## config.mk

```make
export PLATFORM = asap7
export DESIGN_NAME = proc_ctrl
export DESIGN_NICKNAME = d
export VERILOG_FILES = /design/src/rtl/proc_pkg.sv /design/src/rtl/dec3to8.sv /design/src/rtl/proc_ctrl.sv
export SDC_FILE = /design/constraint.sdc
export NUM_CORES = 1
export LEC_CHECK = 0
export BUFFER_PORTS_ARGS = -buffer_cell BUFx4_ASAP7_75t_R
export CORE_UTILIZATION = 55
export CORNER = BC
export CTS_BUF_LIST = BUFx2_ASAP7_75t_R
export DETAILED_ROUTE_END_ITERATION = 8
export PLACE_DENSITY = 0.88
export SYNTH_ARGS = -nofsm -noshare
export SYNTH_HDL_FRONTEND = slang
export SYNTH_SLANG_ARGS = --single-unit
```

## constraint.sdc

```tcl
# times in ps, capacitances in fF
create_clock -name Clock -period 280 [get_ports Clock]
set_input_delay 56 -clock Clock [delete_from_list [all_inputs] [get_ports Clock]]
set_output_delay 56 -clock Clock [all_outputs]
set_load 1 [all_outputs]
```

## src/rtl/proc_pkg.sv

```systemverilog
// rtl/proc_pkg.sv - shared constants and state encoding for the 9-bit processor control unit
package proc_pkg;

    localparam int DATA_W = 9;

    localparam logic [2:0] OP_MV  = 3'b000;
    localparam logic [2:0] OP_MVI = 3'b001;
    localparam logic [2:0] OP_ADD = 3'b010;
    localparam logic [2:0] OP_SUB = 3'b011;

    typedef enum logic [1:0] {
        T0 = 2'd0,
        T1 = 2'd1,
        T2 = 2'd2,
        T3 = 2'd3
    } state_t;

endpackage

```

## src/rtl/dec3to8.sv

```systemverilog
// rtl/dec3to8.sv - 3-bit to 8-bit one-hot decoder with enable
module dec3to8 (
    input  logic [2:0] w,
    input  logic       en,
    output logic [7:0] y
);

    assign y = en ? (8'b0000_0001 << w) : 8'b0;

endmodule

```

## src/rtl/proc_ctrl.sv

```systemverilog
// rtl/proc_ctrl.sv - instruction step sequencer driving bus selects, load enables and ALU control
module proc_ctrl
    import proc_pkg::*;
(
    input  logic              Clock,
    input  logic              Resetn,
    input  logic              Run,
    input  logic [DATA_W-1:0] DIN,
    output logic [7:0]        Rout,
    output logic              Gout,
    output logic              DINout,
    output logic [7:0]        Rin,
    output logic              Ain,
    output logic              Gin,
    output logic              AddSub,
    output logic              Done,
    output logic              Busy
);

    state_t            state;
    state_t            state_next;
    logic [DATA_W-1:0] ir;
    logic [7:0]        x_onehot;
    logic [7:0]        y_onehot;
    logic [2:0]        opcode;
    logic              is_arith;

    assign opcode   = ir[8:6];
    assign is_arith = (opcode == OP_ADD) || (opcode == OP_SUB);

    dec3to8 u_dec_x (.w(ir[5:3]), .en(1'b1), .y(x_onehot));
    dec3to8 u_dec_y (.w(ir[2:0]), .en(1'b1), .y(y_onehot));

    always_ff @(posedge Clock or negedge Resetn) begin
        if (!Resetn) begin
            state <= T0;
            ir    <= '0;
        end else begin
            state <= state_next;
            if (state == T0 && Run) begin
                ir <= DIN;
            end
        end
    end

    always_comb begin
        state_next = state;
        Rout       = 8'b0;
        Gout       = 1'b0;
        DINout     = 1'b0;
        Rin        = 8'b0;
        Ain        = 1'b0;
        Gin        = 1'b0;
        AddSub     = 1'b0;
        Done       = 1'b0;
        Busy       = 1'b0;
        case (state)
            T0: begin
                if (Run) begin
                    state_next = T1;
                end
            end
            T1: begin
                Busy = 1'b1;
                case (opcode)
                    OP_MV: begin
                        Rout       = y_onehot;
                        Rin        = x_onehot;
                        Done       = 1'b1;
                        state_next = T0;
                    end
                    OP_MVI: begin
                        DINout     = 1'b1;
                        Rin        = x_onehot;
                        Done       = 1'b1;
                        state_next = T0;
                    end
                    OP_ADD, OP_SUB: begin
                        Rout       = x_onehot;
                        Ain        = 1'b1;
                        state_next = T2;
                    end
                    default: begin
                        Done       = 1'b1;
                        state_next = T0;
                    end
                endcase
            end
            // T2/T3 only make sense for add/sub; anything else falls back to idle silently.
            T2: begin
                state_next = T0;
                if (is_arith) begin
                    Busy       = 1'b1;
                    Rout       = y_onehot;
                    Gin        = 1'b1;
                    AddSub     = (opcode == OP_SUB);
                    state_next = T3;
                end
            end
            T3: begin
                state_next = T0;
                if (is_arith) begin
                    Busy = 1'b1;
                    Gout = 1'b1;
                    Rin  = x_onehot;
                    Done = 1'b1;
                end
            end
            default: state_next = T0;
        endcase
    end

endmodule

```

# Word-level counts from Yosys, hierarchy flattened
# Index checks and enable logic that the tools add are counted.
# W data, S select, Z words.
[op_classes]
muxes = 22
eq_ne = 7
n_bitwise = 0
n_reduce_logical = 7
magnitude_cmp = 0
div = 0
mul = 0
shift = 2
addsub = 0
[op_table]
columns = ["op", "n"]
rows = [
  ["$pmux W8 S2", 3],
  ["$mux W8", 3],
  ["$shl A1 B3 Y8 const A", 2],
  ["$mux W1", 10],
  ["$pmux W2 S4", 1],
  ["$eq A3 B2 Y1 const B", 2],
  ["$mux W2", 3],
  ["$reduce_or A2 Y1", 3],
  ["$eq A2 B2 Y1 const B", 2],
  ["$pmux W1 S2", 2],
  ["$eq A3 B1 Y1 const B", 1],
  ["$logic_not A3 Y1", 1],
  ["$eq A2 B1 Y1 const B", 1],
  ["$logic_not A2 Y1", 1],
  ["$ne A2 B2 Y1 const B", 1],
  ["$logic_and A1 B1 Y1", 1],
  ["$logic_or A1 B1 Y1", 1],
]
[word_totals]
romBits = 0
output_inout_bits = 23
memories = 0
input_bits = 12
ff_bits = 11
ramBits = 0
latch_bits = 0

# Depth between registers and ports, before layout
# Gate-level depths: netlist (run 1).
[depth]
word_depth = 4
depth_mapped = 5
depth_no_buf = 4

# Hierarchy
# From an unflattened synthesis (run 1), not the netlist that was laid out.
[hier_totals]
hier_cells = 102
hier_area_um2 = 12.291
[modules_own_cells]
columns = ["module", "area_each_um2", "instances", "cells_each", "seq_area_each_um2"]
rows = [
  ["proc_ctrl", 10.016, 1, 78, 4.170],
  ["dec3to8", 1.137, 2, 12, 0.000],
]

# Worst setup path after synthesis (run 1)
# No wires, ideal clock.
[synth_timing]
path_kind = "register to output"
startpoint = "register state[0]"
endpoint = "output Rout[2]"
n_path_buf = 0
path_stages_with_launch = 5
required_time_ps = 224.0
arrival_ps = 133.7
path_slack_ps = 90.3
cell_sequence = "DFFASRHQNx1 INVx4 AND4x1 OA21x2 AO32x1"
[synth_via]
elab_chain_cells = 2
elab_cells_between_ends = 3
cone_classes = "2 x eq/ne; 1 x mux"
[synth_lines]
columns = ["element", "line", "rtl"]
rows = [
  ["start, declared", "proc_ctrl.sv:20", "state_t state;"],
  ["start signal, assigned", "proc_ctrl.sv:39", "state <= state_next;"],
  ["$eq A2 B2 Y1 or $eq A2 B1 Y1 (tied branches)", "proc_ctrl.sv:57", "case (state)"],
  ["$pmux W8 S2 *", "proc_ctrl.sv:57", ""],
  ["end, declared", "proc_ctrl.sv:9", "output logic [7:0] Rout,"],
]
# Mark *: on every way between the ends. The rest lies on a longest branch, timed or not.

# Worst setup path in the final report (run 1)
[layout_timing]
startpoint = "register state[0]"
endpoint = "output Rout[6]"
# Same word-level chain as after synthesis.

==> summary.md, run 1 <==
| Metric | Value |
|---|---|
| Result of the run | `finished, final reports clean` |
| Post-CTS sizing | `0` |
| Inserted Diodes | `0` |
| Worst VDD drop | `between 6000 and 7000 uV` |
| Post-Syn Instances | `88` |
| Worst Tran Pin Value | `121 ps` |
| Post-synthesis cell type count | `23` |
| Startpoint types | `register` |
| Total Wirelength | `between 200 and 250 um` |
| Ports | `35` |
| Vias | `1000` |
| Crit end category | `output pin` |
| DR iter-0 viols | `23` |
| Share of the synthesized area in the top cell type | `between 30% and 40%` |
| Clock Latency Late Sink | `roughly 29 ps` |
| Worst r2r src | `state[1]` |
| Clock skew | `0.787 ps` |
| Area of the mapped netlist | `around 12 um2` |
| Minimum clock period after layout | `around 250 ps` |
| Worst-path maximum fanout | `7` |
| Pwr Total | `approximately 410 uW` |
| Leading area contributor after synthesis | `DFFASRHQNx1` |
| Final non-filler cell total | `around 160` |
| Max-slew headroom | `between 60 and 70%` |
| Clock sinks | `11` |
| CTS clk-pin slew, worst paths | `approximately 15 ps` |
| Drt pass-1 iters | `2` |
| R2r endpoint | `ir[5]` |
| Period utilisation layout | `between 80 and 90%` |
| Post-detailed-route count of antenna-violating nets | `0` |
| H-tree Lvls | `1` |
| RSZ-0062 raised after global routing | `false` |
| Hold Crit Class | `in -> async` |
| Sequential fraction of the synthesis area | `a little over a third` |
| DIE AREA | `43.2 um2` |
| First-pass GRT wire length | `between 300 and 400 um` |
| Clock buffer count from CTS | `3` |
| Die width | `about 6.6 um` |
| Port Buffers | `34` |
| Area grow syn2layout | `37.8%` |
| Wire per inst | `1.47 um` |
| Crit path arrival time | `191 ps` |
| Cells on worst reg2reg path | `2` |
| Core Rows | `16` |
| Worst hold slack | `between 20 and 25 ps` |
| Initial Utilization | `58.7%` |
| Avg Vias per Cell | `6.17` |
| Static Leak | `a little under 9 nW` |
| CTS tree | `built` |
| Gr ovfl total | `0` |
| Root Buffer | `BUFx2` |
| Syn avg cell area | `roughly 0.13 um2` |
| Reg-to-reg setup timing slack | `95 ps` |
| Crit. Startpoint | `state[0]` |
| # hold bufs at CTS | `0` |
| Top cells by count, synth | `AND3x1 (16), DFFASRHQNx1 (11), NOR2x1 (11)` |
| Slew Viols, Final | `0` |
| Clock Path Buffers | `2` |
| Sum of negative setup slack | `0 ps` |
| Post-Place Cells | `158` |
| Number of global-route vias before repair | `934` |
| Pwr/cell area | `between 20000 and 30000 nW/um2` |
| Main area contributors after synthesis | `DFFASRHQNx1 (36%), AND3x1 (12%), NOR2x1 (8.4%)` |
| Die Ht | `~6.6 um` |
| Max Freq | `slightly above 4000 MHz` |
| Core Util, Final | `approximately 81%` |
| YS warnings | `1` |
| Top_reg_cell synth | `DFFASRHQNx1` |
| # setup viols final | `0` |
| GP Congestion | `roughly 0.49` |
| Share of cells above drive strength 1 | `between 40% and 50%` |
| Largest net degree at the start of global routing | `20` |
| Final hold viol count | `0` |
| Top-count cell post-synth | `AND3x1` |
| DR DRC count | `0` |
| Filler Cell Count | `105` |
| Placeable Area | `~20 um2` |
| CP required | `224 ps` |
| GRT Total Usage | `under 10%` |
| Ys async rst share | `100%` |
| Final-stage net count | `approximately 140` |
| Hpwl dp | `about 200 um` |
| Max-cap violations | `0` |
| CP endpoint | `Rout[6]` |
| Post-CTS setup buffers | `0` |
| Synth Register Bits | `11` |
| Critical Setup Path Class | `reg -> out` |
[flip-flops by register name, summed over array words and instances, names as in the netlist]
name and cells:
ir 9, state 2
[placed cells by master, fill, tap and decap left out]
cell type / count
TIEHIx1: 11
AND5x1: 1
INVx2: 1
INVx4: 1
INVx3: 1
AND2x2: 4
BUFx2: 4
NOR2x1: 11
AND3x2: 2
AOI21x1: 1
AND4x1: 2
XOR2x2: 1
OA21x2: 3
AO21x2: 9
AND3x1: 16
AO32x1: 8
AO21x1: 2
BUFx4: 34
INVx1: 6
XNOR2x1: 1
DFFASRHQNx1: 11
[critical path, cell delays in order, from the launching register on]
cell	delay, ps
DFFASRHQNx1	63
INVx4	15
AND4x1	26
OA21x2	20
AO32x1	19
BUFx4	18
[per-stage QoR]
step           setup WS, ps  instance area [um2]
2_1_floorplan          90.3                 11.9
3_3_place_gp           70.2                 15.6
3_5_place_dp           67.8                 15.6
4_1_cts                34.5                 15.8
5_1_grt                27.1                 15.8
6_report               33.3                 15.8
[layout make-up]
cell class	count	area [um2]	share of cell area, %
timing repair buffer	34	3.47	21.9
inverter	9	0.481	3.04
sequential	11	4.17	26.3
clock buffer	4	0.292	1.84
tap	32	0.933	5.89
multi-input combinational	61	6.02	38.0
tie	11	0.481	3.04
[report_power, final]
group	leakage (nW)	switching, mW	internal [mW]
sequential	1.25	0.0559	0.0972
clock	0.174	0.0188	0.0189
combinational	7.49	0.0969	0.121
[kinds of logic (layout without fill, tap and decap cells)]
group                  Yosys count  after routing  synth area share [%]
flip-flops                      11             11                  36.2
buffers and inverters           15             47                  11.0
other                            1             11                 0.380
XOR/XNOR                         2              2                  2.92
AND/OR/NAND/NOR                 36             36                  28.1
AO/OA/AOI/OAI                   23             23                  21.3
[routing by layer]
layer	wire (um)	GRT usage, %	vias to the layer above
M7	0	0	-
M6	0	0	0
M5	16	4.46	0
M4	25	2.57	19
M3	116	14.4	82
M2	79	14.1	516
M1	-	-	383
[how the worst min path moves through the flow]
stage | from | to | slack (ps) | cells after the start
global route | Resetn | ir[1] | 24 | 1
CTS | Resetn | ir[2] | 25 | 1
finish | Resetn | ir[2] | 25 | 1
floorplan | Resetn | ir[0] | 39 | 0
detailed placement | ir[6] | ir[6] | 58 | 2
global placement | ir[6] | ir[6] | 58 | 2
Power figures use the tool's default switching activity.
==> inputs of run 2 (changes only) <==
Settings changed: BUFFER_PORTS_ARGS -buffer_cell BUFx4_ASAP7_75t_R to -buffer_cell BUFx2_ASAP7_75t_R, CORE_UTILIZATION 55 to 56, SKIP_LAST_GASP from default to 1, SYNTH_HIERARCHICAL from default to 1, SYNTH_MINIMUM_KEEP_SIZE from default to 0.
==> run 2 against run 1 <==
Net effect: maximum frequency up 0.65%; sequential power down 26%; sequential share of layout area down 1.7 points; register-to-register slack better by 17 ps; global-route usage up 0.082 points; area after synthesis up 6.8%; via count up 7.8%; cell area up 7.0%; critical path depth unchanged; routed wire length up 2.5%; die area up 3.4%; largest power group unchanged; sequential cell count unchanged.
==> summary.md, run 2 <==
| Metric | Value |
|---|---|
| Port Buffers | `34 (unchanged)` |
| Main area contributors after synthesis | `DFFASRHQNx1 (34%), AND2x2 (10%), AND4x2 (9.5%)` |
| Biggest regs | `ir: 9 flops, state: 2 flops` |
| Clock Path Buffers | `2 (unchanged)` |
| Logic gate share of total power | `57.4% (+4.1 points)` |
| Reg-to-reg setup timing slack | `112 ps (+17 ps)` |
| Crit end category | `output pin` |
| Largest net degree at the start of global routing | `20 (unchanged)` |
| Pwr Total | `355 uW (-13%)` |
| DR WL M3 | `115 um (-0.86%)` |
| Synth Register Bits | `11 (unchanged)` |
| Max Freq | `4080 MHz (+0.65%)` |
| Filler Cell Count | `119 (+13%)` |
| Total Wirelength | `244 um (+2.5%)` |
| First-pass GRT wire length | `417 um (+5.0%)` |
| Post-detailed-route count of antenna-violating nets | `0 (unchanged)` |
| GP Congestion | `0.488 (-0.45%)` |
| DIE AREA | `44.7 um2 (+3.4%)` |
| Largest register FFs | `9 (unchanged)` |
| Finished Cell Area | `17.0 um2 (+7.0%)` |
| DR DRC count | `0 (unchanged)` |
| Cells on worst reg2reg path | `3 (+1)` |
| Reg with most FFs | `ir` |
| Storage cell area | `4.17 um2 (unchanged)` |
| Minimum clock period after layout | `245 ps (-1.58 ps)` |
| Sequential fraction of the synthesis area | `33.9% (-2.3 points)` |
| Area of the mapped netlist | `12.3 um2 (+6.8%)` |
| Internal | `198 uW (-16%)` |
| Switch share | `44.0% (+2.0 points)` |
| Post-synthesis cell type count | `20 (-13%)` |
| Vias | `1078 (+7.8%)` |
| R2r endpoint | `ir[5]` |
| Result of the run | `finished, final reports clean` |
| Post-Place Cells | `193 (+22%)` |
| Pwr/cell area | `20900 nW/um2 (-19%)` |
| Ys async rst share | `100% (unchanged)` |
| Leading area contributor after synthesis | `DFFASRHQNx1` |
| Critical Setup Path Class | `reg -> out` |
| Post-Syn Instances | `102 (+16%)` |
| Period utilisation layout | `87.5% (-0.56 points)` |
| Number of global-route vias before repair | `1053 (+13%)` |
| Hold Crit Class | `in -> async` |
| Hpwl dp | `210 um (+5.8%)` |
| Share of the synthesized area in the top cell type | `33.9% (-2.3 points)` |
| Share of cells above drive strength 1 | `46.6% (+0.47 points)` |
| DR iter-0 viols | `12 (-48%)` |
| Post-CTS sizing | `0 (unchanged)` |
| Clock Latency Late Sink | `29 ps (about the same)` |
| Critical path's slowest cell | `DFFASRHQNx1` |
| Initial Utilization | `57.7% (-1.0 points)` |
| Gr ovfl total | `0 (unchanged)` |
| Syn avg cell area | `0.121 um2 (-7.8%)` |
| Dpl cell area | `16.7 um2 (+7.1%)` |
| RSZ-0062 raised after global routing | `false` |
| Sum of negative setup slack | `0 ps (unchanged)` |
| Worst Tran Pin Value | `117 ps (-3.90 ps)` |
| Worst r2r src | `state[0]` |
| Area of the multi-input gates | `6.91 um2 (+15%)` |
| Final hold viol count | `0 (unchanged)` |
| # setup viols final | `0 (unchanged)` |
| Max-slew headroom | `63.4% (+1.2 points)` |
| Top-count cell post-synth | `AND2x2` |
| Top_reg_cell synth | `DFFASRHQNx1` |
| Wl on M2 | `86 um (+8.9%)` |
| YS warnings | `34 (+33)` |
| Die width | `6.68 um (+1.7%)` |
| Clock skew | `1.11 ps (+0.322 ps)` |
| Cell Chain, Critical Path | `INVx3 -> AND2x4 -> AO32x2 -> AO32x1 -> BUFx2` |
| Worst hold slack | `25.6 ps (+0.842 ps)` |
| Final non-filler cell total | `197 (+22%)` |
| Die Ht | `6.68 um (+1.7%)` |
| Final-stage net count | `176 (+23%)` |
| Sequential Power Share | `31.9% (-5.6 points)` |
| H-tree Lvls | `1 (unchanged)` |
| CP required | `224 ps (about the same)` |
| Core Rows | `17 (+1)` |
| # hold bufs at CTS | `0 (unchanged)` |
| Clock buffer count from CTS | `3 (unchanged)` |
| Top cells by count, synth | `AND2x2 (14), NOR2x1 (12), DFFASRHQNx1 (11)` |
| Clock group share of total power | `10.6% (+1.4 points)` |
| CTS tree | `built` |
| Area grow syn2layout | `38.0%` |
| CP max stage delay | `55 ps (-8 ps)` |
| Most common cell after layout, fill and taps aside | `BUFx2` |
| CTS clk-pin slew, worst paths | `14 ps (about the same)` |
| Worst VDD drop | `8880 uV (+46%)` |
| Drt pass-1 iters | `2 (unchanged)` |
| Ports | `35 (unchanged)` |
| Crit path arrival time | `189 ps (-2 ps)` |
| Wire per inst | `1.24 um (-16%)` |
| Clock sinks | `11 (unchanged)` |
| Avg Vias per Cell | `5.47 (-11%)` |
| Slew Viols, Final | `0 (unchanged)` |
| Max-cap violations | `0 (unchanged)` |
| M4 wire length | `31 um (+24%)` |
| Static Leak | `8.93 nW (+0.15%)` |
| Post-CTS setup buffers | `0 (unchanged)` |
| Startpoint types | `register` |
| GRT Total Usage | `7.32% (+0.082 points)` |
| Inserted Diodes | `0 (unchanged)` |
| Placeable Area | `21.3 um2 (+8.8%)` |
| Worst-path maximum fanout | `8 (+1)` |
| Root Buffer | `BUFx2` |
| Switch Pwr | `156 uW (-9.1%)` |
| Most frequent cells in the layout | `BUFx2 (38), TIEHIx1 (27), AND2x2 (14)` |
[run 2: power by group through the flow]
stage / Clock [mW] / Combinational, mW / Sequential, mW
2_1_floorplan: 0 / 0.173 / 0.113
3_3_place_gp: 0 / 0.199 / 0.114
3_5_place_dp: 0 / 0.202 / 0.115
4_1_cts: 0.0380 / 0.203 / 0.113
5_1_grt: 0.0401 / 0.213 / 0.115
6_report: 0.0377 / 0.204 / 0.113
[run 2: how the worst max path moves through the flow]
stage,startpoint,to,slack (ps),depth (start not counted)
after floorplan,state[0],Rout[0],89,4
after global placement,state[0],Rout[7],71,5
after detailed placement,state[0],Rout[7],70,5
after CTS,state[0],Rout[7],36,5
after global routing,state[0],Rout[0],29,5
final,state[0],Rout[2],35,5
[run 2: cell families (layout without fill, tap and decap cells)]
group           after synthesis  after routing  share of synthesized area, %
other cells                   1             27                         0.356
xor+xnor                      1              1                          1.30
compound gates               21             21                          17.6
flops                        11             11                          33.9
buf+inv                      20             55                          9.49
simple gates                 48             48                          37.4
[run 2: per-layer routing]
metal	track usage (%)	share of wire [%]
M2	15.7	35
M3	13.6	47
M4	3.79	13
M5	2.99	4.5
M6	0	0
M7	0	0
[run 2: layout make-up]
type | count | share of cell area, %
Sequential cell | 11 | 24.6
Timing Repair Buffer | 35 | 15.1
Multi-Input combinational cell | 70 | 40.8
Clock buffer | 4 | 1.72
Tie cell | 27 | 6.96
Inverter | 16 | 4.99
Tap cell | 34 | 5.85
[run 2: critical path, delay by kind of cell, from the launching register on]
kind / cells / cell delay (ps)
AO/OA/AOI/OAI: 2 / 59
buffers and inverters: 2 / 26
flip-flops: 1 / 55
AND/OR/NAND/NOR: 1 / 18
[run 2: per-stage QoR]
step	utilization (%)	setup WS, ps
6_report	79.5	34.9
5_1_grt	79.5	28.8
4_1_cts	79.5	36.1
3_5_place_dp	78.2	69.5
3_3_place_gp	78.2	71.5
2_1_floorplan	-	89.3
==> inputs of run 3 (changes only) <==
Settings changed: CORE_ASPECT_RATIO from default to 0.8.
==> run 3 against run 2 <==
Net effect: critical path depth is 1 lower; critical path type unchanged; hold slack worse by 0.56 ps; total power fell by 1.4%; clock power barely moved; register-to-register slack got worse by 2 ps; sequential power is 6% higher; global-route usage down 0.080 points; combinational power decreased by 6%.
==> summary.md, run 3 (synthesis results as in run 2) <==
| Metric | Value |
|---|---|
| Result of the run | `finished, final reports clean` |
| Worst-path maximum fanout | `14 (+6)` |
| Area grow syn2layout | `36.3%` |
| Clock skew | `1.73 ps (+0.618 ps)` |
| Total Wirelength | `247 um (+1.2%)` |
| Most common cell after layout, fill and taps aside | `BUFx2` |
| Avg Vias per Cell | `5.59 (+2.1%)` |
| Pwr/cell area | `20900 nW/um2 (-0.20%)` |
| Critical path's slowest cell | `DFFASRHQNx1` |
| Clock Latency Late Sink | `29 ps (about the same)` |
| Period utilisation layout | `88.0% (+0.42 points)` |
| Slew Viols, Final | `0 (unchanged)` |
| Core Rows | `15 (-2)` |
| Cell Chain, Critical Path | `AND2x2 -> AND2x2 -> AO32x1 -> BUFx2` |
| Worst path most repeated cell | `AND2x2` |
| Hpwl dp | `211 um (+0.24%)` |
| Final hold viol count | `0 (unchanged)` |
| Storage cell area | `4.17 um2 (unchanged)` |
| Crit path arrival time | `190 ps (about the same)` |
| CTS tree | `built` |
| H-tree Lvls | `1 (unchanged)` |
| Post-CTS sizing | `0 (unchanged)` |
| Placeable Area | `21.0 um2 (-1.5%)` |
| Worst VDD drop | `8490 uV (-4.4%)` |
| Die width | `7.24 um (+8.3%)` |
| Max-slew headroom | `62.9% (-0.47 points)` |
| Filler Cell Count | `122 (+2.5%)` |
| DIE AREA | `44.8 um2 (+0.27%)` |
| Largest register FFs | `9 (unchanged)` |
| Post-detailed-route count of antenna-violating nets | `0 (unchanged)` |
| # setup viols final | `0 (unchanged)` |
| Post-Place Cells | `188 (-2.6%)` |
| Largest net degree at the start of global routing | `20 (unchanged)` |
| GP Congestion | `0.492 (+0.82%)` |
| Drt pass-1 iters | `4 (+2)` |
| Clock buffer count from CTS | `3 (unchanged)` |
| # hold bufs at CTS | `0 (unchanged)` |
| Clock sinks | `11 (unchanged)` |
| Ports | `35 (unchanged)` |
| Hold Crit Class | `in -> async` |
| CTS clk-pin slew, worst paths | `14 ps (about the same)` |
| Max Freq | `4060 MHz (-0.47%)` |
| Static Leak | `8.85 nW (-0.85%)` |
| RSZ-0062 raised after global routing | `false` |
| Wire per inst | `1.29 um (+3.9%)` |
| Reg with most FFs | `ir` |
| Inserted Diodes | `0 (unchanged)` |
| Minimum clock period after layout | `246 ps (+1.17 ps)` |
| GRT Total Usage | `7.24% (-0.080 points)` |
| Startpoint types | `register` |
| Critical Setup Path Class | `reg -> out` |
| Number of global-route vias before repair | `971 (-7.8%)` |
| Max-cap violations | `0 (unchanged)` |
| CP required | `224 ps (about the same)` |
| Final non-filler cell total | `192 (-2.5%)` |
| Final-stage net count | `175 (-0.57%)` |
| DR iter-0 viols | `24 (+12)` |
| Biggest regs | `ir: 9 flops, state: 2 flops` |
| Gr ovfl total | `0 (unchanged)` |
| Root Buffer | `BUFx2` |
| Post-CTS setup buffers | `0 (unchanged)` |
| DR DRC count | `0 (unchanged)` |
| Share of cells above drive strength 1 | `46.3% (-0.33 points)` |
| Crit end category | `output pin` |
| Vias | `1073 (-0.46%)` |
| Most frequent cells in the layout | `BUFx2 (38), TIEHIx1 (27), AND2x2 (14)` |
| Area of the multi-input gates | `6.91 um2 (unchanged)` |
| Die Ht | `6.19 um (-7.4%)` |
| Worst Tran Pin Value | `119 ps (+1.50 ps)` |
| CP max stage delay | `68 ps (+13 ps)` |
| Clock Path Buffers | `2 (unchanged)` |
| Sum of negative setup slack | `0 ps (unchanged)` |
| Port Buffers | `34 (unchanged)` |
| First-pass GRT wire length | `405 um (-2.9%)` |
| Initial Utilization | `58.5% (+0.88 points)` |
## run 3: changes by cell type in the layout (fill, tap and decap cells not counted), sizes merged
cell | before | now
BUF | 39 | 38
## run 3: per-stage QoR
step	power (mW)	cell area (um2)	worst slack, ps	utilization [%]	hold slack [ps]
5_1_grt	0.365	16.8	25.7	79.8	25.5
3_5_place_dp	0.313	16.5	66.1	78.4	52.9
2_1_floorplan	0.286	13.4	89.3	-	39.1
3_3_place_gp	0.310	16.5	69.2	78.4	52.9
6_report	0.350	16.8	33.7	79.8	25.0
4_1_cts	0.350	16.8	32.4	79.8	25.5
## run 3: final timing paths
check                           startpoint       end  slack (ps)  cells after the start
max in group asynchronous           Resetn     ir[8]         244                      1
worst max register to register    state[0]     ir[2]         110                      3
worst min register to register       ir[1]     ir[1]          53                      2
worst max-delay path                 ir[8]   Rout[2]          34                      4
worst min-delay path                Resetn  state[0]          25                      1
min in group Clock                  DIN[4]     ir[4]          38                      2
## run 3: layer usage
layer  wire length [um]  track usage [%]  up-vias
M5                   17             4.46        0
M7                    0                0        -
M2                   89             16.3      518
M3                  105             12.5       85
M6                    0                0        0
M1                    -                -      450
M4                   34             2.68       20
## run 3: worst max-delay path: cells and delay by family (launching register included)
kind | cells | cell delay (ps)
compound gates | 1 | 25
flops | 1 | 68
simple gates | 2 | 52
buf+inv | 1 | 15
## run 3: final cells by class
type	count	area share, %
multi-input cells	70	41.3
inverters	16	5.05
tie cells	27	7.05
well taps	30	5.22
repair buffers	34	14.8
flip-flops and latches	11	24.9
clock buffers	4	1.74
## run 3: report_power, final
| part | switching [mW] | internal, mW | total (mW) |
|---|---|---|---|
| registers | 0.0310 | 0.0894 | 0.120 |
| clock network | 0.0186 | 0.0189 | 0.0375 |
| logic | 0.104 | 0.0872 | 0.192 |
